The PDK used here is ASAP7 with modified .lib files: the timing, capacitance and power values were changed, while the .lef, .gds and wire RC files are unchanged. All results below are for the modified .lib, and differ from what the original PDK gives.

## config.mk

```make
export PLATFORM = asap7
export DESIGN_NAME = step_clk_gen_flat
export DESIGN_NICKNAME = d
export VERILOG_FILES = /design/src/rtl/step_clk_pkg.sv /design/src/rtl/step_clk_gen_if.sv /design/src/rtl/step_clk_chan.sv /design/src/rtl/step_clk_gen.sv /design/src/flat_wrapper.sv
export SDC_FILE = /design/constraint.sdc
export NUM_CORES = 1
export LEC_CHECK = 0
export CAP_MARGIN = 20
export CORE_ASPECT_RATIO = 0.6
export CORE_MARGIN = 1.5
export CORE_UTILIZATION = 65
export CORNER = TC
export DETAILED_ROUTE_END_ITERATION = 7
export DONT_BUFFER_PORTS = 1
export PLACE_DENSITY = 0.82
export SYNTH_ARGS = -nofsm -noshare
export SYNTH_HDL_FRONTEND = slang
export SYNTH_SLANG_ARGS = --single-unit
export TC_NLDM_LIB_FILES = /design/modified/asap7sc7p5t_AO_RVT_TT_nldm_211120.lib /design/modified/asap7sc7p5t_INVBUF_RVT_TT_nldm_220122.lib /design/modified/asap7sc7p5t_OA_RVT_TT_nldm_211120.lib /design/modified/asap7sc7p5t_SIMPLE_RVT_TT_nldm_211120.lib /design/modified/asap7sc7p5t_SEQ_RVT_TT_nldm_220123.lib
```

## constraint.sdc

```tcl
# times in ps, capacitances in fF
create_clock -name n_CLK -period 665 [get_ports n_CLK]
set_input_delay 33.25 -clock n_CLK [delete_from_list [all_inputs] [get_ports n_CLK]]
set_output_delay 33.25 -clock n_CLK [all_outputs]
set_load 2 [all_outputs]
```

## src/rtl/step_clk_pkg.sv

```systemverilog
// Shared mode encoding and default sizing for the stepped clock generator.
package step_clk_pkg;

  typedef enum logic {
    MODE_TOGGLE = 1'b0,
    MODE_PULSE  = 1'b1
  } mode_e;

  localparam int unsigned          CNT_W_DEF   = 28;
  localparam logic [CNT_W_DEF-1:0] RST_DIV_DEF = 28'd11999999;

endpackage

```

## src/rtl/step_clk_gen_if.sv

```systemverilog
// Control/status bundle of the stepped clock generator: per-channel
// enables, modes, divider load strobes and the divided outputs.
interface step_clk_gen_if
  import step_clk_pkg::*;
#(
  parameter int unsigned N_CH  = 4,
  parameter int unsigned CNT_W = CNT_W_DEF
);

  logic [N_CH-1:0]       i_EN;
  logic [N_CH-1:0]       i_MODE;
  logic [N_CH*CNT_W-1:0] i_DIV;
  logic [N_CH-1:0]       i_LOAD;
  logic [N_CH-1:0]       o_CLK;
  logic [N_CH-1:0]       o_TICK;
  logic [N_CH-1:0]       o_PEND;

  modport master (
    output i_EN, i_MODE, i_DIV, i_LOAD,
    input  o_CLK, o_TICK, o_PEND
  );

  modport slave (
    input  i_EN, i_MODE, i_DIV, i_LOAD,
    output o_CLK, o_TICK, o_PEND
  );

endinterface

```

## src/rtl/step_clk_chan.sv

```systemverilog
// One divider channel: up-counter to the active divider with a shadow
// divider that is swapped in only at terminal count to avoid glitched periods.
module step_clk_chan
  import step_clk_pkg::*;
#(
  parameter int unsigned      CNT_W   = CNT_W_DEF,
  parameter logic [CNT_W-1:0] RST_DIV = RST_DIV_DEF
) (
  input  logic             clk,
  input  logic             rst,
  input  logic             en,
  input  logic             mode,
  input  logic [CNT_W-1:0] div,
  input  logic             load,
  output logic             div_clk,
  output logic             tick,
  output logic             pend
);

  localparam logic [CNT_W-1:0] CNT_ZERO = {CNT_W{1'b0}};
  localparam logic [CNT_W-1:0] CNT_ONE  = CNT_W'(1'b1);

  logic [CNT_W-1:0] cnt_r,    cnt_nxt_s;
  logic [CNT_W-1:0] div_r,    div_nxt_s;
  logic [CNT_W-1:0] shadow_r, shadow_nxt_s;
  logic             pend_r,   pend_nxt_s;
  mode_e            mode_r,   mode_nxt_s;
  logic             clk_r,    clk_nxt_s;
  logic             tick_r,   tick_nxt_s;
  logic             tc_s;

  // Terminal count only exists while running; a disabled counter sits at zero.
  assign tc_s = en && (cnt_r == div_r);

  // Next-state logic for counter, dividers, mode latch and outputs.
  always_comb begin
    cnt_nxt_s    = cnt_r;
    div_nxt_s    = div_r;
    shadow_nxt_s = shadow_r;
    pend_nxt_s   = pend_r;
    mode_nxt_s   = mode_r;
    clk_nxt_s    = clk_r;
    tick_nxt_s   = 1'b0;
    if (!en) begin
      // Idle: mode is transparent and any divider update takes effect at once.
      cnt_nxt_s  = CNT_ZERO;
      clk_nxt_s  = 1'b0;
      tick_nxt_s = 1'b0;
      mode_nxt_s = mode_e'(mode);
      pend_nxt_s = 1'b0;
      if (load) begin
        div_nxt_s = div;
      end else if (pend_r) begin
        div_nxt_s = shadow_r;
      end else begin
        div_nxt_s = div_r;
      end
    end else begin
      tick_nxt_s = tc_s;
      if (tc_s) begin
        cnt_nxt_s = CNT_ZERO;
      end else begin
        cnt_nxt_s = cnt_r + CNT_ONE;
      end
      case (mode_r)
        MODE_TOGGLE: clk_nxt_s = clk_r ^ tc_s;
        MODE_PULSE:  clk_nxt_s = tc_s;
        default:     clk_nxt_s = 1'b0;
      endcase
      // A load on the boundary cycle can go straight into the active divider.
      if (load && !tc_s) begin
        shadow_nxt_s = div;
        pend_nxt_s   = 1'b1;
      end else if (load) begin
        div_nxt_s  = div;
        pend_nxt_s = 1'b0;
      end else if (tc_s && pend_r) begin
        div_nxt_s  = shadow_r;
        pend_nxt_s = 1'b0;
      end else begin
        pend_nxt_s = pend_r;
      end
    end
  end

  // Channel state registers with synchronous reset.
  always_ff @(posedge clk) begin
    if (rst) begin
      cnt_r    <= CNT_ZERO;
      div_r    <= RST_DIV;
      shadow_r <= RST_DIV;
      pend_r   <= 1'b0;
      mode_r   <= MODE_TOGGLE;
      clk_r    <= 1'b0;
      tick_r   <= 1'b0;
    end else begin
      cnt_r    <= cnt_nxt_s;
      div_r    <= div_nxt_s;
      shadow_r <= shadow_nxt_s;
      pend_r   <= pend_nxt_s;
      mode_r   <= mode_nxt_s;
      clk_r    <= clk_nxt_s;
      tick_r   <= tick_nxt_s;
    end
  end

  assign div_clk = clk_r;
  assign tick    = tick_r;
  assign pend    = pend_r;

endmodule

```

## src/rtl/step_clk_gen.sv

```systemverilog
// N_CH independent programmable clock/pulse dividers running off one
// system clock; each channel is a step_clk_chan instance.
module step_clk_gen
  import step_clk_pkg::*;
#(
  parameter int unsigned      N_CH    = 4,
  parameter int unsigned      CNT_W   = CNT_W_DEF,
  parameter logic [CNT_W-1:0] RST_DIV = 28'd11999999
) (
  input logic           n_CLK,
  input logic           n_RST,
  step_clk_gen_if.slave bus
);

  logic [N_CH-1:0] clk_s;
  logic [N_CH-1:0] tick_s;
  logic [N_CH-1:0] pend_s;

  generate
    for (genvar k = 0; k < N_CH; k++) begin : g_chan
      step_clk_chan #(
        .CNT_W   (CNT_W),
        .RST_DIV (RST_DIV)
      ) u_chan (
        .clk     (n_CLK),
        .rst     (n_RST),
        .en      (bus.i_EN[k]),
        .mode    (bus.i_MODE[k]),
        .div     (bus.i_DIV[k*CNT_W +: CNT_W]),
        .load    (bus.i_LOAD[k]),
        .div_clk (clk_s[k]),
        .tick    (tick_s[k]),
        .pend    (pend_s[k])
      );
    end
  endgenerate

  assign bus.o_CLK  = clk_s;
  assign bus.o_TICK = tick_s;
  assign bus.o_PEND = pend_s;

endmodule

```

## src/flat_wrapper.sv

```systemverilog
// flat-port wrapper written by rule: the top's interface ports become plain ports
module step_clk_gen_flat import step_clk_pkg::*;
#(
  parameter int unsigned      N_CH    = 4,
  parameter int unsigned      CNT_W   = CNT_W_DEF,
  parameter logic [CNT_W-1:0] RST_DIV = 28'd11999999
)
  (n_CLK, n_RST, bus_i_EN, bus_i_MODE, bus_i_DIV, bus_i_LOAD, bus_o_CLK, bus_o_TICK, bus_o_PEND);
  step_clk_gen_if #(.N_CH(N_CH), .CNT_W(CNT_W)) bus_i ();
  input logic n_CLK;
  input logic n_RST;
  input wire logic [$bits(bus_i.i_EN)-1:0] bus_i_EN;
  input wire logic [$bits(bus_i.i_MODE)-1:0] bus_i_MODE;
  input wire logic [$bits(bus_i.i_DIV)-1:0] bus_i_DIV;
  input wire logic [$bits(bus_i.i_LOAD)-1:0] bus_i_LOAD;
  output wire logic [$bits(bus_i.o_CLK)-1:0] bus_o_CLK;
  output wire logic [$bits(bus_i.o_TICK)-1:0] bus_o_TICK;
  output wire logic [$bits(bus_i.o_PEND)-1:0] bus_o_PEND;
  assign bus_i.i_EN = bus_i_EN;
  assign bus_i.i_MODE = bus_i_MODE;
  assign bus_i.i_DIV = bus_i_DIV;
  assign bus_i.i_LOAD = bus_i_LOAD;
  assign bus_o_CLK = bus_i.o_CLK;
  assign bus_o_TICK = bus_i.o_TICK;
  assign bus_o_PEND = bus_i.o_PEND;
  step_clk_gen #(.N_CH(N_CH), .CNT_W(CNT_W), .RST_DIV(RST_DIV)) u_core (.n_CLK(n_CLK), .n_RST(n_RST), .bus(bus_i));
endmodule
```

## asap7_excerpts/config.mk

```make
# Excerpt of asap7/config.mk
# A value set with ?= is a default, which the design's own settings replace.
export DONT_USE_CELLS          = *x1p*_ASAP7* *xp*_ASAP7*
export DONT_USE_CELLS          += SDF* ICG*
export MIN_ROUTING_LAYER       ?= M2
export MIN_CLK_ROUTING_LAYER   ?= M4
export MAX_ROUTING_LAYER       ?= M7
```

## asap7_excerpts/tech.lef

```lef
# Excerpt of asap7/lef/asap7_tech_1x_201209.lef
LAYER M2
  TYPE ROUTING ;
  DIRECTION HORIZONTAL ;
  WIDTH 0.018 ;
  PITCH 0.045 0.036 ;
END M2
LAYER M3
  TYPE ROUTING ;
  DIRECTION VERTICAL ;
  PITCH 0.036 ;
  WIDTH 0.018 ;
END M3
LAYER M4
  TYPE ROUTING ;
  DIRECTION HORIZONTAL ;
  PITCH 0.048 ;
  WIDTH 0.024 ;
END M4
LAYER M5
  TYPE ROUTING ;
  DIRECTION VERTICAL ;
  PITCH 0.048 ;
  WIDTH 0.024 ;
END M5
LAYER M6
  TYPE ROUTING ;
  DIRECTION HORIZONTAL ;
  PITCH 0.064 ;
  WIDTH 0.032 ;
END M6
LAYER M7
  TYPE ROUTING ;
  DIRECTION VERTICAL ;
  PITCH 0.064 ;
  WIDTH 0.032 ;
  TYPE ROUTING ;
  DIRECTION VERTICAL ;
END M7
# Excerpt of asap7/lef/asap7sc7p5t_28_R_1x_220121a.lef
SITE asap7sc7p5t
  CLASS CORE ;
  SIZE 0.054 BY 0.270 ;
END asap7sc7p5t
```

## asap7_excerpts/setRC.tcl

```tcl
# Excerpt of asap7/setRC.tcl
# Resistance in kohm and capacitance in fF, per um of wire. Final timing uses extracted values instead.
set_layer_rc -layer M2 -resistance 4.62311E-02 -capacitance 1.84542E-01
set_layer_rc -layer M3 -resistance 3.63251E-02 -capacitance 1.53955E-01
set_layer_rc -layer M4 -resistance 2.03083E-02 -capacitance 1.89434E-01
set_layer_rc -layer M5 -resistance 1.93005E-02 -capacitance 1.71593E-01
set_layer_rc -layer M6 -resistance 1.18619E-02 -capacitance 1.76146E-01
set_layer_rc -layer M7 -resistance 1.25311E-02 -capacitance 1.47030E-01
set_wire_rc -signal -resistance 3.23151E-02 -capacitance 1.73323E-01
set_wire_rc -clock -resistance 5.13971E-02 -capacitance 1.44549E-01
```

## asap7_excerpts/modified/cells.lib

```liberty
/* Modified .lib (not the original ASAP7 values) */
/* Excerpt of the modified library that the flow read. It holds, for a selection of cell families,
   the type with the most total area after synthesis (run 1). Some cells of the worst setup path
   after synthesis (run 1) are included. Some of that path's arcs have their delay table, with only
   the index points near the path's slews and loads. Of an arc's conditions, only those that set its
   delay on the path are kept. The other tables are samples, cut to their first index points. All
   files have the units and conditions of the first. Other cells, attributes and tables are omitted.
   */
/* /design/modified/asap7sc7p5t_AO_RVT_TT_nldm_211120.lib (modified) */
library (asap7sc7p5t_AO_RVT_TT_nldm_211120) {
  delay_model : table_lookup;
  capacitive_load_unit (1,ff);
  leakage_power_unit : "1pW";
  time_unit : "1ps";
  voltage_unit : "1V";
  nom_voltage : 0.7;
  lu_table_template (delay_template_7x7_x1) {
    variable_1 : input_net_transition;
    variable_2 : total_output_net_capacitance;
  }
  power_lut_template (power_template_7x7_x1) {
    variable_1 : input_transition_time;
    variable_2 : total_output_net_capacitance;
  }
  cell (AO211x2_ASAP7_75t_R) {
    area : 0.23328;
    leakage_power () {
      value : 182.132;
    }
    pin (Y) {
      direction : output;
      function : "(A1 * A2) + (B) + (C)";
      timing () {
        related_pin : "A1";
        timing_sense : positive_unate;
        timing_type : combinational;
        cell_rise (delay_template_7x7_x1) {
          index_1 ("5, 10, 20");
          index_2 ("1.44, 2.88");
          values ( \
            "23.065, 26.3836", \
            "24.2355, 27.5735", \
            "26.828, 30.1467" \
          );
        }
      }
      internal_power () {
        related_pin : "C";
        when : "(!A1 * !A2 * !B)";
        rise_power (power_template_7x7_x1) {
          index_1 ("5, 10, 20");
          index_2 ("1.44, 2.88");
          values ( \
            "0.121651, 0.128102", \
            "0.115701, 0.121971", \
            "0.107735, 0.112058" \
          );
        }
      }
    }
    pin (A1) {
      direction : input;
      capacitance : 0.931792;
    }
    pin (A2) {
      direction : input;
      capacitance : 0.877962;
    }
    pin (B) {
      direction : input;
      capacitance : 0.844738;
    }
    pin (C) {
      direction : input;
      capacitance : 0.885665;
    }
  }
}
/* /design/modified/asap7sc7p5t_INVBUF_RVT_TT_nldm_220122.lib (modified) */
library (asap7sc7p5t_INVBUF_RVT_TT_nldm_211120) {
  lu_table_template (delay_template_7x7_x1) {
    variable_1 : input_net_transition;
    variable_2 : total_output_net_capacitance;
  }
  cell (BUFx2_ASAP7_75t_R) {
    area : 0.0729;
    leakage_power () {
      value : 169.168;
    }
    pin (Y) {
      direction : output;
      function : "A";
    }
    pin (A) {
      direction : input;
      capacitance : 0.641135;
    }
  }
  cell (BUFx6f_ASAP7_75t_R) {
    area : 0.1458;
    pin (Y) {
      direction : output;
      function : "A";
      timing () {
        related_pin : "A";
        timing_sense : positive_unate;
        timing_type : combinational;
        cell_fall (delay_template_7x7_x1) {
          index_1 ("10, 20, 40");
          index_2 ("5.76, 11.52");
          values ( \
            "30.5024, 36.2665", \
            "35.9227, 41.6875", \
            "45.2915, 51.2565" \
          );
        }
      }
    }
    pin (A) {
      direction : input;
      capacitance : 1.44344;
    }
  }
  cell (INVx1_ASAP7_75t_R) {
    area : 0.04374;
    leakage_power () {
      value : 81.8541;
    }
    pin (Y) {
      direction : output;
      function : "!A";
      timing () {
        related_pin : "A";
        timing_sense : negative_unate;
        timing_type : combinational;
        cell_rise (delay_template_7x7_x1) {
          index_1 ("5, 10");
          index_2 ("0.72, 1.44, 2.88");
          values ( \
            "8.84115, 12.5968, 19.9366", \
            "11.1352, 14.8684, 22.1605" \
          );
        }
      }
    }
    pin (A) {
      direction : input;
      capacitance : 0.545537;
    }
  }
}
/* /design/modified/asap7sc7p5t_OA_RVT_TT_nldm_211120.lib (modified) */
library (asap7sc7p5t_OA_RVT_TT_nldm_211120) {
  lu_table_template (delay_template_7x7_x1) {
    variable_1 : input_net_transition;
    variable_2 : total_output_net_capacitance;
  }
  cell (OA211x2_ASAP7_75t_R) {
    area : 0.11664;
    leakage_power () {
      value : 139.432;
    }
    pin (Y) {
      direction : output;
      function : "(A1 * B * C) + (A2 * B * C)";
      timing () {
        related_pin : "A1";
        timing_sense : positive_unate;
        timing_type : combinational;
        cell_rise (delay_template_7x7_x1) {
          index_1 ("5, 10, 20");
          index_2 ("1.44, 2.88, 5.76");
          values ( \
            "23.1838, 26.8734, 33.0335", \
            "24.4255, 28.1197, 34.2726", \
            "27.1531, 30.834, 36.9686" \
          );
        }
      }
    }
    pin (A1) {
      direction : input;
      capacitance : 0.409997;
    }
    pin (A2) {
      direction : input;
      capacitance : 0.434203;
    }
    pin (B) {
      direction : input;
      capacitance : 0.330802;
    }
    pin (C) {
      direction : input;
      capacitance : 0.339741;
    }
  }
}
/* /design/modified/asap7sc7p5t_SIMPLE_RVT_TT_nldm_211120.lib (modified) */
library (asap7sc7p5t_SIMPLE_RVT_TT_nldm_211120) {
  lu_table_template (delay_template_7x7_x1) {
    variable_1 : input_net_transition;
    variable_2 : total_output_net_capacitance;
  }
  power_lut_template (power_template_7x7_x1) {
    variable_1 : input_transition_time;
    variable_2 : total_output_net_capacitance;
  }
  cell (AND2x4_ASAP7_75t_R) {
    area : 0.1458;
    pin (Y) {
      direction : output;
      function : "(A * B)";
      timing () {
        related_pin : "B";
        timing_sense : positive_unate;
        timing_type : combinational;
        cell_rise (delay_template_7x7_x1) {
          index_1 ("5, 10, 20, 40");
          index_2 ("2.88, 5.76");
          values ( \
            "28.3869, 33.8477", \
            "30.6719, 36.1138", \
            "35.5332, 40.9613", \
            "42.9744, 48.5383" \
          );
        }
      }
    }
    pin (A) {
      direction : input;
      capacitance : 0.951223;
    }
    pin (B) {
      direction : input;
      capacitance : 0.917368;
    }
  }
  cell (AND3x1_ASAP7_75t_R) {
    area : 0.08748;
    leakage_power () {
      value : 103.783;
    }
    pin (Y) {
      direction : output;
      function : "(A * B * C)";
    }
    pin (A) {
      direction : input;
      capacitance : 0.548472;
    }
    pin (B) {
      direction : input;
      capacitance : 0.514304;
    }
    pin (C) {
      direction : input;
      capacitance : 0.51363;
    }
  }
  cell (NAND2x1_ASAP7_75t_R) {
    area : 0.08748;
    leakage_power () {
      value : 108.57;
    }
    pin (Y) {
      direction : output;
      function : "(!A) + (!B)";
      timing () {
        related_pin : "A";
        timing_sense : negative_unate;
        timing_type : combinational;
        cell_rise (delay_template_7x7_x1) {
          index_1 ("5, 10");
          index_2 ("0.72, 1.44, 2.88");
          values ( \
            "14.4242, 18.5444, 26.5807", \
            "16.8086, 21.0641, 29.0735" \
          );
        }
      }
      internal_power () {
        related_pin : "B";
        rise_power (power_template_7x7_x1) {
          index_1 ("5, 10, 20");
          index_2 ("0.72, 1.44, 2.88");
          values ( \
            "0.195834, 0.203624, 0.209934", \
            "0.18813, 0.194233, 0.201293", \
            "0.180508, 0.185152, 0.192187" \
          );
        }
      }
    }
    pin (A) {
      direction : input;
      capacitance : 1.00999;
    }
    pin (B) {
      direction : input;
      capacitance : 1.01014;
    }
  }
  cell (NOR2x1_ASAP7_75t_R) {
    area : 0.08748;
    leakage_power () {
      value : 62.3677;
    }
    pin (Y) {
      direction : output;
      function : "(!A * !B)";
      timing () {
        related_pin : "A";
        timing_sense : negative_unate;
        timing_type : combinational;
        cell_rise (delay_template_7x7_x1) {
          index_1 ("5, 10");
          index_2 ("0.72, 1.44");
          values ( \
            "13.5794, 17.6844", \
            "15.7793, 19.9168" \
          );
        }
      }
    }
    pin (A) {
      direction : input;
      capacitance : 0.951292;
    }
    pin (B) {
      direction : input;
      capacitance : 0.966321;
    }
  }
  cell (OR2x2_ASAP7_75t_R) {
    area : 0.08748;
    leakage_power () {
      value : 112.639;
    }
    pin (Y) {
      direction : output;
      function : "(A) + (B)";
    }
    pin (A) {
      direction : input;
      capacitance : 0.471247;
    }
    pin (B) {
      direction : input;
      capacitance : 0.484311;
    }
  }
  cell (OR3x1_ASAP7_75t_R) {
    area : 0.08748;
    pin (Y) {
      direction : output;
      function : "(A) + (B) + (C)";
      timing () {
        related_pin : "A";
        timing_sense : positive_unate;
        timing_type : combinational;
        cell_fall (delay_template_7x7_x1) {
          index_1 ("20, 40, 80");
          index_2 ("1.44, 2.88");
          values ( \
            "36.2348, 42.6808", \
            "42.2879, 48.8036", \
            "51.2862, 57.9861" \
          );
        }
      }
    }
    pin (A) {
      direction : input;
      capacitance : 0.550103;
    }
    pin (B) {
      direction : input;
      capacitance : 0.514348;
    }
    pin (C) {
      direction : input;
      capacitance : 0.514614;
    }
  }
  cell (OR5x1_ASAP7_75t_R) {
    area : 0.11664;
    pin (Y) {
      direction : output;
      function : "(A) + (B) + (C) + (D) + (E)";
      timing () {
        related_pin : "D";
        timing_sense : positive_unate;
        timing_type : combinational;
        cell_fall (delay_template_7x7_x1) {
          index_1 ("10, 20");
          index_2 ("0.72, 1.44");
          values ( \
            "49.9502, 54.9029", \
            "52.153, 57.0861" \
          );
        }
      }
    }
    pin (A) {
      direction : input;
      capacitance : 0.480495;
    }
    pin (B) {
      direction : input;
      capacitance : 0.43679;
    }
    pin (C) {
      direction : input;
      capacitance : 0.435246;
    }
    pin (D) {
      direction : input;
      capacitance : 0.435831;
    }
    pin (E) {
      direction : input;
      capacitance : 0.470528;
    }
  }
  cell (XOR2x2_ASAP7_75t_R) {
    area : 0.16038;
    leakage_power () {
      value : 325.441;
    }
    pin (Y) {
      direction : output;
      function : "(A * !B) + (!A * B)";
      timing () {
        related_pin : "B";
        timing_sense : negative_unate;
        timing_type : combinational;
        when : "A";
        cell_rise (delay_template_7x7_x1) {
          index_1 ("20, 40, 80");
          index_2 ("1.44, 2.88");
          values ( \
            "50.5708, 55.6495", \
            "58.445, 63.6119", \
            "69.6821, 74.7581" \
          );
        }
      }
    }
    pin (A) {
      direction : input;
      capacitance : 0.745878;
    }
    pin (B) {
      direction : input;
      capacitance : 0.787345;
    }
  }
}
/* /design/modified/asap7sc7p5t_SEQ_RVT_TT_nldm_220123.lib (modified) */
library (asap7sc7p5t_SEQ_RVT_TT_nldm_220123) {
  lu_table_template (delay_template_7x7) {
    variable_1 : input_net_transition;
    variable_2 : total_output_net_capacitance;
  }
  power_lut_template (passive_power_template_7x1) {
    variable_1 : input_transition_time;
  }
  cell (DFFHQNx1_ASAP7_75t_R) {
    area : 0.2916;
    leakage_power () {
      value : 215.953;
    }
    pin (QN) {
      direction : output;
      function : "IQN";
      timing () {
        related_pin : "CLK";
        timing_sense : non_unate;
        timing_type : rising_edge;
        cell_fall (delay_template_7x7) {
          index_1 ("5, 10");
          index_2 ("2.88, 5.76");
          values ( \
            "68.9655, 83.5043", \
            "70.9992, 85.5385" \
          );
        }
      }
    }
    pin (CLK) {
      direction : input;
      capacitance : 0.398778;
      internal_power () {
        when : "(!D * !QN)";
        fall_power (passive_power_template_7x1) {
          index_1 ("5, 10, 20");
          values ( \
            "0.372994, 0.370763, 0.366929" \
          );
        }
      }
    }
    pin (D) {
      direction : input;
      capacitance : 0.46941;
    }
    ff (IQN,IQNN) {
      clocked_on : "CLK";
      next_state : "!D";
    }
  }
}
```

The following results are with the modified .lib, not the original.
# [The excerpt's cells in the synthesized netlist (run 1)]
[synth_cells_by_type] cell="DFFHQNx1" count=352 area_um2=102.643
[synth_cells_by_type] cell="NAND2x1" count=263 area_um2=23.007
[synth_cells_by_type] cell="AO211x2" count=93 area_um2=21.695
[synth_cells_by_type] cell="OA211x2" count=137 area_um2=15.980
[synth_cells_by_type] cell="BUFx2" count=203 area_um2=14.799
[synth_cells_by_type] cell="OR2x2" count=122 area_um2=10.673
[synth_cells_by_type] cell="XOR2x2" count=58 area_um2=9.302
[synth_cells_by_type] cell="NOR2x1" count=75 area_um2=6.561
[synth_cells_by_type] cell="AND3x1" count=73 area_um2=6.386
[synth_cells_by_type] cell="INVx1" count=114 area_um2=4.986
[synth_cells_by_type] cell="OR3x1" count=57 area_um2=4.986
[synth_cells_by_type] cell="OR5x1" count=19 area_um2=2.216
[synth_cells_by_type] cell="AND2x4" count=8 area_um2=1.166
[synth_cells_by_type] cell="BUFx6f" count=2 area_um2=0.292
[synth_cells_by_type] cell="types not in the excerpt (26)" count=546 area_um2=61.061
[synth_cells_by_type] cell="all cells" count=2122 area_um2=285.753

# [Worst setup path after synthesis (run 1), arc by arc]
# No wires, ideal clock.
[synth_path_start] kind="register to register" launch_clk_at_ps=0.0
[synth_path_arcs] cell="DFFHQNx1" pins="CLK->QN" edges="rise->fall" in_slew_ps=0.0 output_load_fF=4.37 arc_delay_ps=74.5
[synth_path_arcs] cell="OR5x1" pins="A->Y" edges="fall->fall" in_slew_ps=51.9 output_load_fF=2.47 arc_delay_ps=62.6
[synth_path_arcs] cell="OR5x1" pins="E->Y" edges="fall->fall" in_slew_ps=31.7 output_load_fF=0.76 arc_delay_ps=55.1
[synth_path_arcs] cell="BUFx3" pins="A->Y" edges="fall->fall" in_slew_ps=18.2 output_load_fF=5.38 arc_delay_ps=41.0
[synth_path_arcs] cell="OR3x1" pins="A->Y" edges="fall->fall" in_slew_ps=25.6 output_load_fF=1.44 arc_delay_ps=37.9
[synth_path_arcs] cell="BUFx6f" pins="A->Y" edges="fall->fall" in_slew_ps=18.6 output_load_fF=5.83 arc_delay_ps=35.2
[synth_path_arcs] cell="OR5x1" pins="D->Y" edges="fall->fall" in_slew_ps=17.5 output_load_fF=1.28 arc_delay_ps=55.5
[synth_path_arcs] cell="XOR2x2" pins="B->Y" edges="fall->rise" in_slew_ps=22.6 output_load_fF=0.92 arc_delay_ps=49.8
[synth_path_arcs] cell="AND2x4" pins="B->Y" edges="rise->rise" in_slew_ps=14.6 output_load_fF=0.47 arc_delay_ps=28.4
[synth_capture] t_arrival_ps=439.9 required_ps=641.5 slack_ps=201.6

The following results are with the modified .lib, not the original.
==> results.txt, run 1 <==
----------------------------------------------------
[Status]
  Outcome ... finished clean

[Floorplanning]
  Starting density of the core ... 0.663
  Die Width ... 30.1 um
  Row count ... just under 60
  Die outline area ... around 580 um2
  Io pins ... 138
  Core Area ... approximately 430 um2
  Height of the die ... about 19 um

[Timing]
  Worst clock skew ... 14.1 ps
  Setup repair after global routing missed its margin ... no
  Setup TNS ... 0 ps
  Pin slew with the least headroom to its limit ... ~300 ps
  Number of hold-slack violations in the final timing report ... 0
  Shortest clock period the worst path allows after layout ... between 500 and 600 ps
  Relative slew slack ... 0.0599
  Final-report setup violation count ... 0
  Final period utilization ... 0.892
  Achievable clock frequency ... 1690 MHz
  Final count of pins violating max slew ... 0

[Synth]
  Top cells by count, synth ... 352 x DFFHQNx1_ASAP7_75t_R, 263 x NAND2x1_ASAP7_75t_R, 203 x BUFx2_ASAP7_75t_R
  Primary flip-flop cell chosen by synthesis mapping ... DFFHQNx1_ASAP7_75t_R
  Share of synthesized registers carrying an async set or reset ... 0
  Main combinational cell family by area after synthesis ... simple AND/OR/NAND/NOR gates
  Adder-cell share of the synthesized area ... 0
  Post-synthesis compound-gate area fraction ... 0.251
  Post-synthesis simple-gate area fraction ... 0.253
  Parity-gate share of the synthesized area counting xor and xnor cells ... 0.0602
  Most area-consuming cells after synthesis ... DFFHQNx1_ASAP7_75t_R 36%, NAND2x1_ASAP7_75t_R 8.1%, AO211x2_ASAP7_75t_R 7.6%, OA211x2_ASAP7_75t_R 5.6%, BUFx2_ASAP7_75t_R 5.2%
  Average instance area after synthesis ... roughly 0.13 um2
  Sequential fraction of the synthesis area ... 0.359
  Yosys synthesis warning count ... 1
  Portion of synthesized cell area occupied by the leading cell type ... 0.359
  Area leader, netlist ... DFFHQNx1_ASAP7_75t_R
  Total nets after synthesis ... about 2200
  Synth Register Bits ... between 300 and 400
  Cell variety after synth ... 40
  Most numerous cell in the Yosys netlist ... DFFHQNx1_ASAP7_75t_R
  Cell count after synthesis ... approximately 2100
  Post-synthesis instance area ... about 290 um2

[Clock tree]
  CTS H-Tree Depth ... 1
  TritonCTS buffer count ... 16
  Clock tree from TritonCTS ... built
  Buffer count from post-CTS setup fixing ... 0
  Clock sink count ... 352
  Maximum buffer depth of the clock tree ... 3
  Hold buffers post-CTS ... about 420
  Clock transition at path regs ... 32 ps
  Source-to-sink clock delay at the later pin of the worst-skew pair ... 148 ps
  Clock Root Buffer ... BUFx8_ASAP7_75t_R

[Power]
  Largest vdd supply drop ... around 3.2 mV
  Power per cell area ... approximately 3000 nW/um2
  Static leakage power ... about 0.33 uW

[Setup path]
  Critical setup path kind ... primary input to flop
  Cell type of the slowest stage on the worst timing path ... INVx2_ASAP7_75t_R
  Most repeated library cell on the critical path ... BUFx2_ASAP7_75t_R
  Worst path top cell family by delay ... buffers and inverters
  Endpoint required time on the critical path ... approximately 790 ps
  Cells along the critical path ... BUFx2 > BUFx2 > INVx2 > AND2x2 > OR5x1 > OR4x1 > BUFx3 > AOI21x1 > BUFx2 > OA21x2 > BUFx2
  Worst-path fanout max ... 36
  Stage delay of the slowest cell on the critical path ... 139 ps
  Origin of the critical flop-to-flop path ... u_core.g_chan[1].u_chan.cnt_r[23]
  Setup crit start ... bus_i_LOAD[2]
  Worst EP arrival ... about 720 ps
  Total buffers and inverters traversed by the critical path ... 6
  Endpoint kind of the worst setup timing path ... flop
  Element type at the critical path start ... primary input

[Routing]
  Detailed Route Iter0 Violations ... between 500 and 600
  Post-detailed-route DRC marker count ... 0
  Detailed-route via count ... about 22000
  Pre-Repair DR Iteration Count ... 4
  Sum of routed wire length over all layers ... around 6900 um
  Vias per cell ... approximately 8
  Wire length per cell ... around 2.4 um
  Antenna-violating nets left ... 0

[Global route]
  First-pass GRT wire length ... ~9700 um
  Number of global-route vias before repair ... between 15000 and 20000
  All-Layer GR Usage ... 0.126
  Pin count of the biggest net entering global routing ... 127
  Total congestion overflow after global routing ... 0

[Flow run]
  Max Cap Violations ... 0

[Place]
  Placed instance count ... 2074
  Count of port buffers added during placement ... 0
  HPWL after detailed placement ... ~3800 um
  Routability Congestion ... 0.582

[Layout]
  Diode count ... 0
  Synth-to-Final Area Change ... 17.9%
  Nets@finish ... approximately 2800
  Count of filler cells inserted in the layout ... ~1700
  Ratio of cells with drive above 1 in the final layout ... 0.534
  Cell Count, Final, Fillers Out ... 2837

[Worst hold path]
  Hold WC Path Type ... primary input to flop
  Startpoint of the tightest hold check path ... n_RST

----------------------------------------------------
state kept, by name, indices dropped and copies added (netlist names):
register	count
u_core.g_chan.u_chan.div_clk	4
u_core.g_chan.u_chan.tick	4
u_core.g_chan.u_chan.pend	4
u_core.g_chan.u_chan.mode_r	4
u_core.g_chan.u_chan.shadow_r	112
u_core.g_chan.u_chan.div_r	112
u_core.g_chan.u_chan.cnt_r	112
worst min-delay path, stage by stage:
cell and delay, ps:
BUFx8_ASAP7_75t_R 65, AO21x1_ASAP7_75t_R 33, BUFx2_ASAP7_75t_R 27
report_power, final:
group	leakage, uW	switching, uW	internal [uW]	total (uW)
clock	0.0124	209	165	374
sequential	0.0727	19.1	423	442
combinational	0.246	99.6	105	205
cells by family after synthesis:
group           count (synthesis)
compound gates                538
xor+xnor                      107
buf+inv                       338
flops                         352
simple gates                  787
metrics by stage:
stage / util / setup WS (ps) / hold slack (ps) / power, uW / cell area [um2]
3_3_place_gp: 0.640 / 141 / 40.8 / 575 / 276
4_1_cts: 0.729 / 115 / -91.1 / 980 / 314
3_5_place_dp: 0.641 / 136 / 40.9 / 578 / 276
6_report: 0.782 / 71.8 / 0.0533 / 1020 / 337
5_1_grt: 0.782 / 64.7 / 0.301 / 1040 / 337
2_1_floorplan: - / 202 / 39.5 / 579 / 286
routing by layer:
layer / routed length (um) / GRT usage / share of wire
M2: 2420 / 0.309 / 0.35
M3: 3410 / 0.250 / 0.49
M4: 857 / 0.0349 / 0.12
M5: 199 / 0.0227 / 0.029
M6: 0 / 0 / 0
M7: 0 / 0 / 0
layout by cell type, fill, tap and decap left out, types with 2 or more instances in the layout:
| cell type | n |
|---|---|
| OR4x1_ASAP7_75t_R | 48 |
| AND3x1_ASAP7_75t_R | 73 |
| AO22x1_ASAP7_75t_R | 19 |
| NAND2x1_ASAP7_75t_R | 263 |
| BUFx5_ASAP7_75t_R | 2 |
| AO221x1_ASAP7_75t_R | 18 |
| XOR2x2_ASAP7_75t_R | 58 |
| XNOR2x2_ASAP7_75t_R | 46 |
| AND2x2_ASAP7_75t_R | 53 |
| AND3x2_ASAP7_75t_R | 4 |
| OR5x1_ASAP7_75t_R | 19 |
| BUFx10_ASAP7_75t_R | 2 |
| OA21x2_ASAP7_75t_R | 114 |
| INVx2_ASAP7_75t_R | 4 |
| AO21x1_ASAP7_75t_R | 68 |
| AO211x2_ASAP7_75t_R | 93 |
| NOR2x1_ASAP7_75t_R | 75 |
| AOI21x1_ASAP7_75t_R | 39 |
| BUFx16f_ASAP7_75t_R | 15 |
| AND2x4_ASAP7_75t_R | 8 |
| XNOR2x1_ASAP7_75t_R | 3 |
| OR3x1_ASAP7_75t_R | 57 |
| BUFx8_ASAP7_75t_R | 4 |
| NOR3x1_ASAP7_75t_R | 5 |
| BUFx6f_ASAP7_75t_R | 6 |
| INVx4_ASAP7_75t_R | 2 |
| AND4x1_ASAP7_75t_R | 56 |
| INVx1_ASAP7_75t_R | 111 |
| OR2x2_ASAP7_75t_R | 122 |
| INVx5_ASAP7_75t_R | 3 |
| OA211x2_ASAP7_75t_R | 137 |
| BUFx2_ASAP7_75t_R | 734 |
| BUFx3_ASAP7_75t_R | 19 |
| AOI211x1_ASAP7_75t_R | 5 |
| DFFHQNx1_ASAP7_75t_R | 352 |
| OAI22x1_ASAP7_75t_R | 13 |
| OAI21x1_ASAP7_75t_R | 28 |
worst paths after layout:
kind	endpoint	slack, ps	cells past startpoint
worst max-delay path	u_core.g_chan[2].u_chan.div_r[19]	72	11
worst max register to register	u_core.g_chan[1].u_chan.div_r[6]	93	9
worst min-delay path	u_core.g_chan[1].u_chan.shadow_r[18]	0.05	3
worst min register to register	u_core.g_chan[0].u_chan.div_clk	80	2
area by class of cell:
cell class / count / area (um2) / share of cell area
clock buffer: 20 / 5.57 / 0.0165
multi-input combinational: 1432 / 161 / 0.478
timing repair buffer: 762 / 56.6 / 0.168
inverter: 115 / 5.13 / 0.0152
tap: 148 / 4.32 / 0.0128
clock inverter: 8 / 1.43 / 0.00424
sequential: 352 / 103 / 0.305
No activity file was read; power rests on OpenSTA's default activity.
==> run 2, diff against run 1 <==
--- a/config.mk
+++ b/config.mk
@@ -8,11 +8,11 @@
 export CAP_MARGIN = 20
 export CORE_ASPECT_RATIO = 0.6
 export CORE_MARGIN = 1.5
-export CORE_UTILIZATION = 65
+export CORE_UTILIZATION = 35
 export CORNER = TC
 export DETAILED_ROUTE_END_ITERATION = 7
 export DONT_BUFFER_PORTS = 1
-export PLACE_DENSITY = 0.82
+export PLACE_DENSITY = 0.49
 export SYNTH_ARGS = -nofsm -noshare
 export SYNTH_HDL_FRONTEND = slang
 export SYNTH_SLANG_ARGS = --single-unit
The following results are with the modified .lib, not the original.
==> run 2 against run 1 <==
Compared with the run above:
- clock skew grew 3.4 ps
- critical path depth shrank 4
- highest routed layer unchanged
- register-to-register slack lost 31 ps
- die area grew 73%
- worst hold slack gained 3.6 ps
- final cell count grew 5.3%
- wire length shrank 1.9%
- sequential power is essentially flat
- critical endpoint is now u_core.g_chan[2].u_chan.div_r[12]
- total power grew 0.63%
- sequential cell count is the same
- clock power is essentially flat
==> results.txt, run 2 (synthesized netlist as in run 1, its figures left out) <==
----------------------------------------------------
[Clock tree]
  Source-to-sink clock delay at the later pin of the worst-skew pair ... roughly 150 ps
  TritonCTS buffer count ... 17
  Clock Root Buffer ... BUFx8_ASAP7_75t_R
  Clock transition at path regs ... around 37 ps
  Buffer count from post-CTS setup fixing ... 0
  CTS H-Tree Depth ... 1
  Maximum buffer depth of the clock tree ... 3
  Clock tree from TritonCTS ... built
  Clock sink count ... roughly 350

[Setup path]
  Cells along the critical path ... XOR2x2 > OR4x1 > OR5x1 > OR4x1 > NAND2x1 > OA21x2 > BUFx2
  Number of cell instances on the worst register-to-register path ... 7
  Endpoint required time on the critical path ... 800 ps
  Origin of the critical flop-to-flop path ... u_core.g_chan[2].u_chan.cnt_r[0]
  Worst EP arrival ... 737 ps
  R2R Path End ... u_core.g_chan[2].u_chan.div_r[12]
  Most repeated library cell on the critical path ... OR4x1_ASAP7_75t_R
  Critical setup path kind ... flop to flop
  Cell type of the slowest stage on the worst timing path ... NAND2x1_ASAP7_75t_R
  Stage delay of the slowest cell on the critical path ... 158 ps
  Element type at the critical path start ... flop
  Worst R2R Setup Slack ... 63 ps
  Worst-path fanout max ... 22
  Endpoint kind of the worst setup timing path ... flop

[Timing]
  Final-report setup violation count ... 0
  Pin slew with the least headroom to its limit ... about 270 ps
  Setup TNS ... 0 ps
  Shortest clock period the worst path allows after layout ... about 600 ps
  Relative slew slack ... 0.141
  Final count of pins violating max slew ... 0
  Setup repair after global routing missed its margin ... no
  Slack of the critical path ... roughly 63 ps
  Final period utilization ... 0.906
  Achievable clock frequency ... around 1700 MHz
  Number of hold-slack violations in the final timing report ... 0
  Worst clock skew ... roughly 18 ps

[Place]
  Routability Congestion ... around 0.55
  HPWL after detailed placement ... about 4300 um
  Count of port buffers added during placement ... 0
  Worst slack at placement ... 97.6 ps
  DP Area ... around 280 um2

[Layout]
  Nets@finish ... 2901
  Ratio of cells with drive above 1 in the final layout ... 0.550
  Diode count ... 0
  Most frequent standard cell in the layout excluding fill and tap cells ... BUFx2_ASAP7_75t_R
  Commonest cells after routing, fill and taps aside ... 825 x BUFx2_ASAP7_75t_R, 352 x DFFHQNx1_ASAP7_75t_R, 263 x NAND2x1_ASAP7_75t_R
  Registers with the highest flip-flop counts ... u_core.g_chan.u_chan.cnt_r (112), u_core.g_chan.u_chan.div_r (112), u_core.g_chan.u_chan.shadow_r (112)
  Synth-to-Final Area Change ... 20.9%
  Post-Layout Inst Area ... between 300 and 400 um2
  Count of filler cells inserted in the layout ... 3924

[Global route]
  First-pass GRT wire length ... between 9000 and 10000 um
  All-Layer GR Usage ... 0.0746
  Total congestion overflow after global routing ... 0
  Pin count of the biggest net entering global routing ... 127
  Number of global-route vias before repair ... 18500

[Floorplanning]
  Io pins ... about 140
  Height of the die ... about 25 um
  Die Width ... 39.9 um
  Row count ... between 80 and 90
  Core Area ... 805 um2
  Starting density of the core ... 0.355
  Die outline area ... roughly 1000 um2

[Status]
  Outcome ... finished clean

[Power]
  Largest vdd supply drop ... just under 2 mV
  Static leakage power ... 0.342 uW
  Power per cell area ... approximately 3000 nW/um2

[Worst hold path]
  Hold WC Path Type ... primary input to flop
  Hold path cells ... 6
  Endpoint of the worst hold-timing path ... u_core.g_chan[1].u_chan.shadow_r[2]
  Startpoint of the tightest hold check path ... bus_i_DIV[30]

[Routing]
  Pre-Repair DR Iteration Count ... 4
  Detailed-routed wire length on M3 ... about 3000 um
  M4 wirelength from detailed routing ... 492 um
  Antenna-violating nets left ... 0
  Routed length on M2 ... 3110 um
  Vias per cell ... approximately 7.3
  Detailed Route Iter0 Violations ... between 400 and 500
  Post-detailed-route DRC marker count ... 0
  Detailed-route via count ... 21800
  Sum of routed wire length over all layers ... 6760 um
  Wire length per cell ... 2.26 um

[Flow run]
  Max Cap Violations ... 0

----------------------------------------------------
==> run 2: cell types whose count changed in the layout (fill, tap and decap cells not counted), sizes merged <==
| cell | change |
|---|---|
| BUF | +96 |
| CKINVDC | -1 |
| INV | +1 |
==> run 2: stage by stage <==
step                 util  instances  hold slack [ps]  total power (uW)
floorplan               -       2122             39.5               579
global placement    0.345       2130             40.8               579
detailed placement  0.345       2133             40.9               580
CTS                 0.394       2598             -101               997
global route        0.429       2988            -4.84              1070
finish              0.429       2988             3.70              1030
==> run 2: repair_timing <==
action,4_1_cts,5_1_grt
hold buffers,436,390
setup endpoints to repair,0,0
endpoints found under the hold margin,346,175
==> run 2: cell type report <==
cell class / instances / area [um2] / share of cell area
Clock inverter: 8 / 1.30 / 0.00376
Inverter: 115 / 5.13 / 0.0149
Timing Repair Buffer: 857 / 63.7 / 0.184
Multi-Input combinational cell: 1432 / 161 / 0.467
Tap cell: 203 / 5.92 / 0.0171
Clock buffer: 21 / 5.48 / 0.0159
Sequential cell: 352 / 103 / 0.297
==> run 2: worst max-delay path, delay by kind of cell (launching register included) <==
kind	cells	cell delay [ps]
AOI/OAI and AO/OA	1	45
and+or+nand+nor	4	364
DFF	1	85
xor gates and xnor gates	1	53
buffers and inverters	1	28
==> run 2: how the worst max path moves through the flow <==
stage	startpoint	to	slack (ps)
6_report	u_core.g_chan[2].u_chan.cnt_r[0]	u_core.g_chan[2].u_chan.div_r[12]	63
5_1_grt	u_core.g_chan[2].u_chan.cnt_r[0]	u_core.g_chan[2].u_chan.div_r[12]	41
4_1_cts	u_core.g_chan[2].u_chan.cnt_r[0]	u_core.g_chan[2].u_chan.div_r[12]	94
3_5_place_dp	u_core.g_chan[2].u_chan.cnt_r[20]	u_core.g_chan[2].u_chan.div_r[16]	98
3_3_place_gp	u_core.g_chan[2].u_chan.cnt_r[20]	u_core.g_chan[2].u_chan.div_r[11]	105
2_1_floorplan	u_core.g_chan[3].u_chan.cnt_r[0]	u_core.g_chan[3].u_chan.cnt_r[27]	202
==> run 2: per-layer routing <==
metal | vias up | GRT usage | share of wire
M2 | 12100 | 0.200 | 0.46
M7 | - | 0 | 0
M1 | 8598 | - | -
M5 | 0 | 0.0120 | 0.022
M6 | 0 | 0 | 0
M3 | 1008 | 0.132 | 0.45
M4 | 149 | 0.0218 | 0.073
==> run 2: power by group <==
group | internal [uW] | total (uW) | switching [uW]
Sequential | 423 | 442 | 18.6
Clock | 161 | 375 | 214
Combinational | 112 | 211 | 98.7
Total | 696 | 1030 | 331
==> run 3, diff against run 2 <==
--- a/config.mk
+++ b/config.mk
@@ -5,6 +5,7 @@
 export SDC_FILE = /design/constraint.sdc
 export NUM_CORES = 1
 export LEC_CHECK = 0
+export ABC_AREA = 1
 export CAP_MARGIN = 20
 export CORE_ASPECT_RATIO = 0.6
 export CORE_MARGIN = 1.5
The following results are with the modified .lib, not the original.
==> run 3 against run 2 <==
Compared with the run above:
- maximum frequency fell by 2.0%
- critical path depth increased by 5
- synthesized cell count increased by 14%
- worst hold slack better by 1.1 ps
- first-iteration DRC count grew 1.4%
- total power increased by 5.5%
- sequential power is 2% higher
- final cell count up 12%
- non-clock buffer count is 12 lower
- sequential cell count unchanged
- sequential share of layout area down 1.9 points
- largest power group unchanged
- highest routed layer is now M6
==> results.txt, run 3 <==
----------------------------------------------------
[Place]
  HPWL after detailed placement ... 5070 um
  DP Area ... about 300 um2
  Routability Congestion ... between 0.5 and 0.6
  Count of port buffers added during placement ... 0

[Layout]
  Count of filler cells inserted in the layout ... 4267
  Diode count ... 0
  Synth-to-Final Area Change ... 20.5%
  Post-Layout Inst Area ... 368 um2
  Ratio of cells with drive above 1 in the final layout ... 0.377
  Registers with the highest flip-flop counts ... u_core.g_chan.u_chan.cnt_r (112), u_core.g_chan.u_chan.div_r (112), u_core.g_chan.u_chan.shadow_r (112)
  Nets@finish ... between 3000 and 4000
  Commonest cells after routing, fill and taps aside ... 816 x BUFx2_ASAP7_75t_R, 352 x DFFHQNx1_ASAP7_75t_R, 301 x INVx1_ASAP7_75t_R
  Most frequent standard cell in the layout excluding fill and tap cells ... BUFx2_ASAP7_75t_R

[Timing]
  Relative slew slack ... 0.302
  Final period utilization ... 0.924
  Number of hold-slack violations in the final timing report ... 0
  Worst clock skew ... approximately 14 ps
  Achievable clock frequency ... around 1600 MHz
  Final-report setup violation count ... 0
  Shortest clock period the worst path allows after layout ... a little over 600 ps
  Setup TNS ... 0 ps
  Pin slew with the least headroom to its limit ... 223 ps
  Final count of pins violating max slew ... 0
  Setup repair after global routing missed its margin ... no

[Clock tree]
  Clock Root Buffer ... BUFx8_ASAP7_75t_R
  Clock sink count ... 352
  CTS H-Tree Depth ... 1
  Clock tree from TritonCTS ... built
  Maximum buffer depth of the clock tree ... 3
  TritonCTS buffer count ... 17
  Clock transition at path regs ... between 20 and 30 ps
  Source-to-sink clock delay at the later pin of the worst-skew pair ... between 150 and 200 ps
  Buffer count from post-CTS setup fixing ... 0

[Synth]
  Total nets after synthesis ... around 2500
  Cell variety after synth ... 37
  Area leader, netlist ... DFFHQNx1_ASAP7_75t_R
  Post-synthesis instance area ... 306 um2
  Sequential fraction of the synthesis area ... 0.336
  Synth Register Bits ... approximately 350
  Most area-consuming cells after synthesis ... DFFHQNx1_ASAP7_75t_R 34%, AOI21x1_ASAP7_75t_R 9.1%, OAI21x1_ASAP7_75t_R 7.2%, NAND2x1_ASAP7_75t_R 7.1%, OA21x2_ASAP7_75t_R 5.0%
  Top cells by count, synth ... 352 x DFFHQNx1_ASAP7_75t_R, 299 x INVx1_ASAP7_75t_R, 248 x NAND2x1_ASAP7_75t_R
  Average instance area after synthesis ... approximately 0.13 um2
  Most numerous cell in the Yosys netlist ... DFFHQNx1_ASAP7_75t_R
  Cell count after synthesis ... about 2400
  Primary flip-flop cell chosen by synthesis mapping ... DFFHQNx1_ASAP7_75t_R
  Portion of synthesized cell area occupied by the leading cell type ... 0.336
  Yosys synthesis warning count ... 1
  Share of synthesized registers carrying an async set or reset ... 0

[Setup path]
  Endpoint kind of the worst setup timing path ... flop
  Worst EP arrival ... between 700 and 800 ps
  Endpoint required time on the critical path ... around 800 ps
  Critical setup path kind ... flop to flop
  Element type at the critical path start ... flop
  Worst-path fanout max ... 16

[Global route]
  All-Layer GR Usage ... 0.0774
  Pin count of the biggest net entering global routing ... between 150 and 200
  First-pass GRT wire length ... 10900 um
  Total congestion overflow after global routing ... 0
  Number of global-route vias before repair ... ~21000

[Routing]
  Vias per cell ... 7.05
  Wire length per cell ... between 2 and 2.5 um
  Detailed-route via count ... 23600
  Detailed Route Iter0 Violations ... between 400 and 500
  Sum of routed wire length over all layers ... ~7300 um
  Post-detailed-route DRC marker count ... 0
  Antenna-violating nets left ... 0
  Pre-Repair DR Iteration Count ... 5

[Floorplanning]
  Core Area ... around 860 um2
  Row count ... 84
  Starting density of the core ... 0.354
  Die Width ... 41.2 um
  Die outline area ... roughly 1100 um2
  Io pins ... about 140
  Height of the die ... around 26 um

[Worst hold path]
  Hold WC Path Type ... primary input to flop

[Power]
  Largest vdd supply drop ... about 2.6 mV
  Static leakage power ... 0.332 uW
  Power per cell area ... just under 3000 nW/um2

[Flow run]
  Max Cap Violations ... 0

[Status]
  Outcome ... finished clean

----------------------------------------------------
[run 3: cell count changes after synthesis, sizes merged, moves of 56 or more]
cell,delta
AND4,-56
AOI211,+61
BUF,-80
AOI21,+200
OAI21,+160
INV,+203
AO211,-93
NOR2,+82
OA211,-134
OR2,-70
[run 3: final timing paths]
| path | from | endpoint | slack [ps] | cells past startpoint |
|---|---|---|---|---|
| worst max register to register | u_core.g_chan[3].u_chan.cnt_r[6] | u_core.g_chan[3].u_chan.shadow_r[27] | 50 | 12 |
| worst min-delay path | bus_i_LOAD[3] | u_core.g_chan[3].u_chan.shadow_r[26] | 5 | 5 |
| worst min register to register | u_core.g_chan[3].u_chan.shadow_r[20] | u_core.g_chan[3].u_chan.shadow_r[20] | 53 | 1 |
| worst max-delay path | u_core.g_chan[3].u_chan.cnt_r[6] | u_core.g_chan[3].u_chan.shadow_r[27] | 50 | 12 |
[run 3: repair_timing]
action | 4_1_cts | 5_1_grt
endpoints found under the setup margin | 0 | 0
hold buffers | 506 | 315
hold endpoints to repair | 278 | 200
[run 3: final cells by class]
cell class                 instances  area, um2  share of cell area
multi-input combinational       1597        175               0.476
clock buffer                      22       5.60              0.0152
sequential                       352        103               0.279
tap                              211       6.15              0.0167
clock inverter                     7      0.423             0.00115
timing repair buffer             845       63.9               0.173
inverter                         318       14.3              0.0388
[run 3: critical path, cell delays in order (launching register included)]
cell and delay, ps:
DFFHQNx1_ASAP7_75t_R 105, INVx1_ASAP7_75t_R 47, AOI22x1_ASAP7_75t_R 23, NAND2x1_ASAP7_75t_R 18
NOR2x1_ASAP7_75t_R 23, NAND2x1_ASAP7_75t_R 18, NOR2x1_ASAP7_75t_R 34, AOI211x1_ASAP7_75t_R 103
BUFx3_ASAP7_75t_R 109, AOI211x1_ASAP7_75t_R 19, BUFx2_ASAP7_75t_R 36, BUFx2_ASAP7_75t_R 28
BUFx2_ASAP7_75t_R 27
[run 3: metrics by stage]
step,power (uW),instances,hold WS (ps),worst slack [ps],util
3_3_place_gp,623,2497,40.1,150,0.347
4_1_cts,1060,3034,-110,95.4,0.398
6_report,1080,3352,4.84,50.4,0.426
2_1_floorplan,629,2410,41.1,279,-
3_5_place_dp,625,2499,41.9,150,0.348
5_1_grt,1130,3352,1.12,26.4,0.426
[run 3: cells by family (layout without fill, tap and decap cells)]
| logic type | count (synthesis) | after routing | share of synthesized area |
|---|---|---|---|
| XOR/XNOR | 70 | 70 | 0.0368 |
| AND/OR/NAND/NOR | 685 | 685 | 0.214 |
| flip-flops | 352 | 352 | 0.336 |
| buffers and inverters | 461 | 1192 | 0.0903 |
| AO/OA/AOI/OAI | 842 | 842 | 0.323 |
[run 3: routing by layer]
metal  global-route usage  wire length (um)
M5                 0.0121               174
M4                 0.0196               501
M2                  0.211              3500
M7                      0                 0
M3                  0.136              3110
M6                      0                 2
[run 3: power by group]
group / switching (uW) / internal [uW] / leakage (uW) / total (uW)
Clock: 205 / 159 / 0.0113 / 364
Sequential: 24.0 / 426 / 0.0731 / 450
Combinational: 148 / 123 / 0.248 / 270
Total: 377 / 708 / 0.332 / 1080
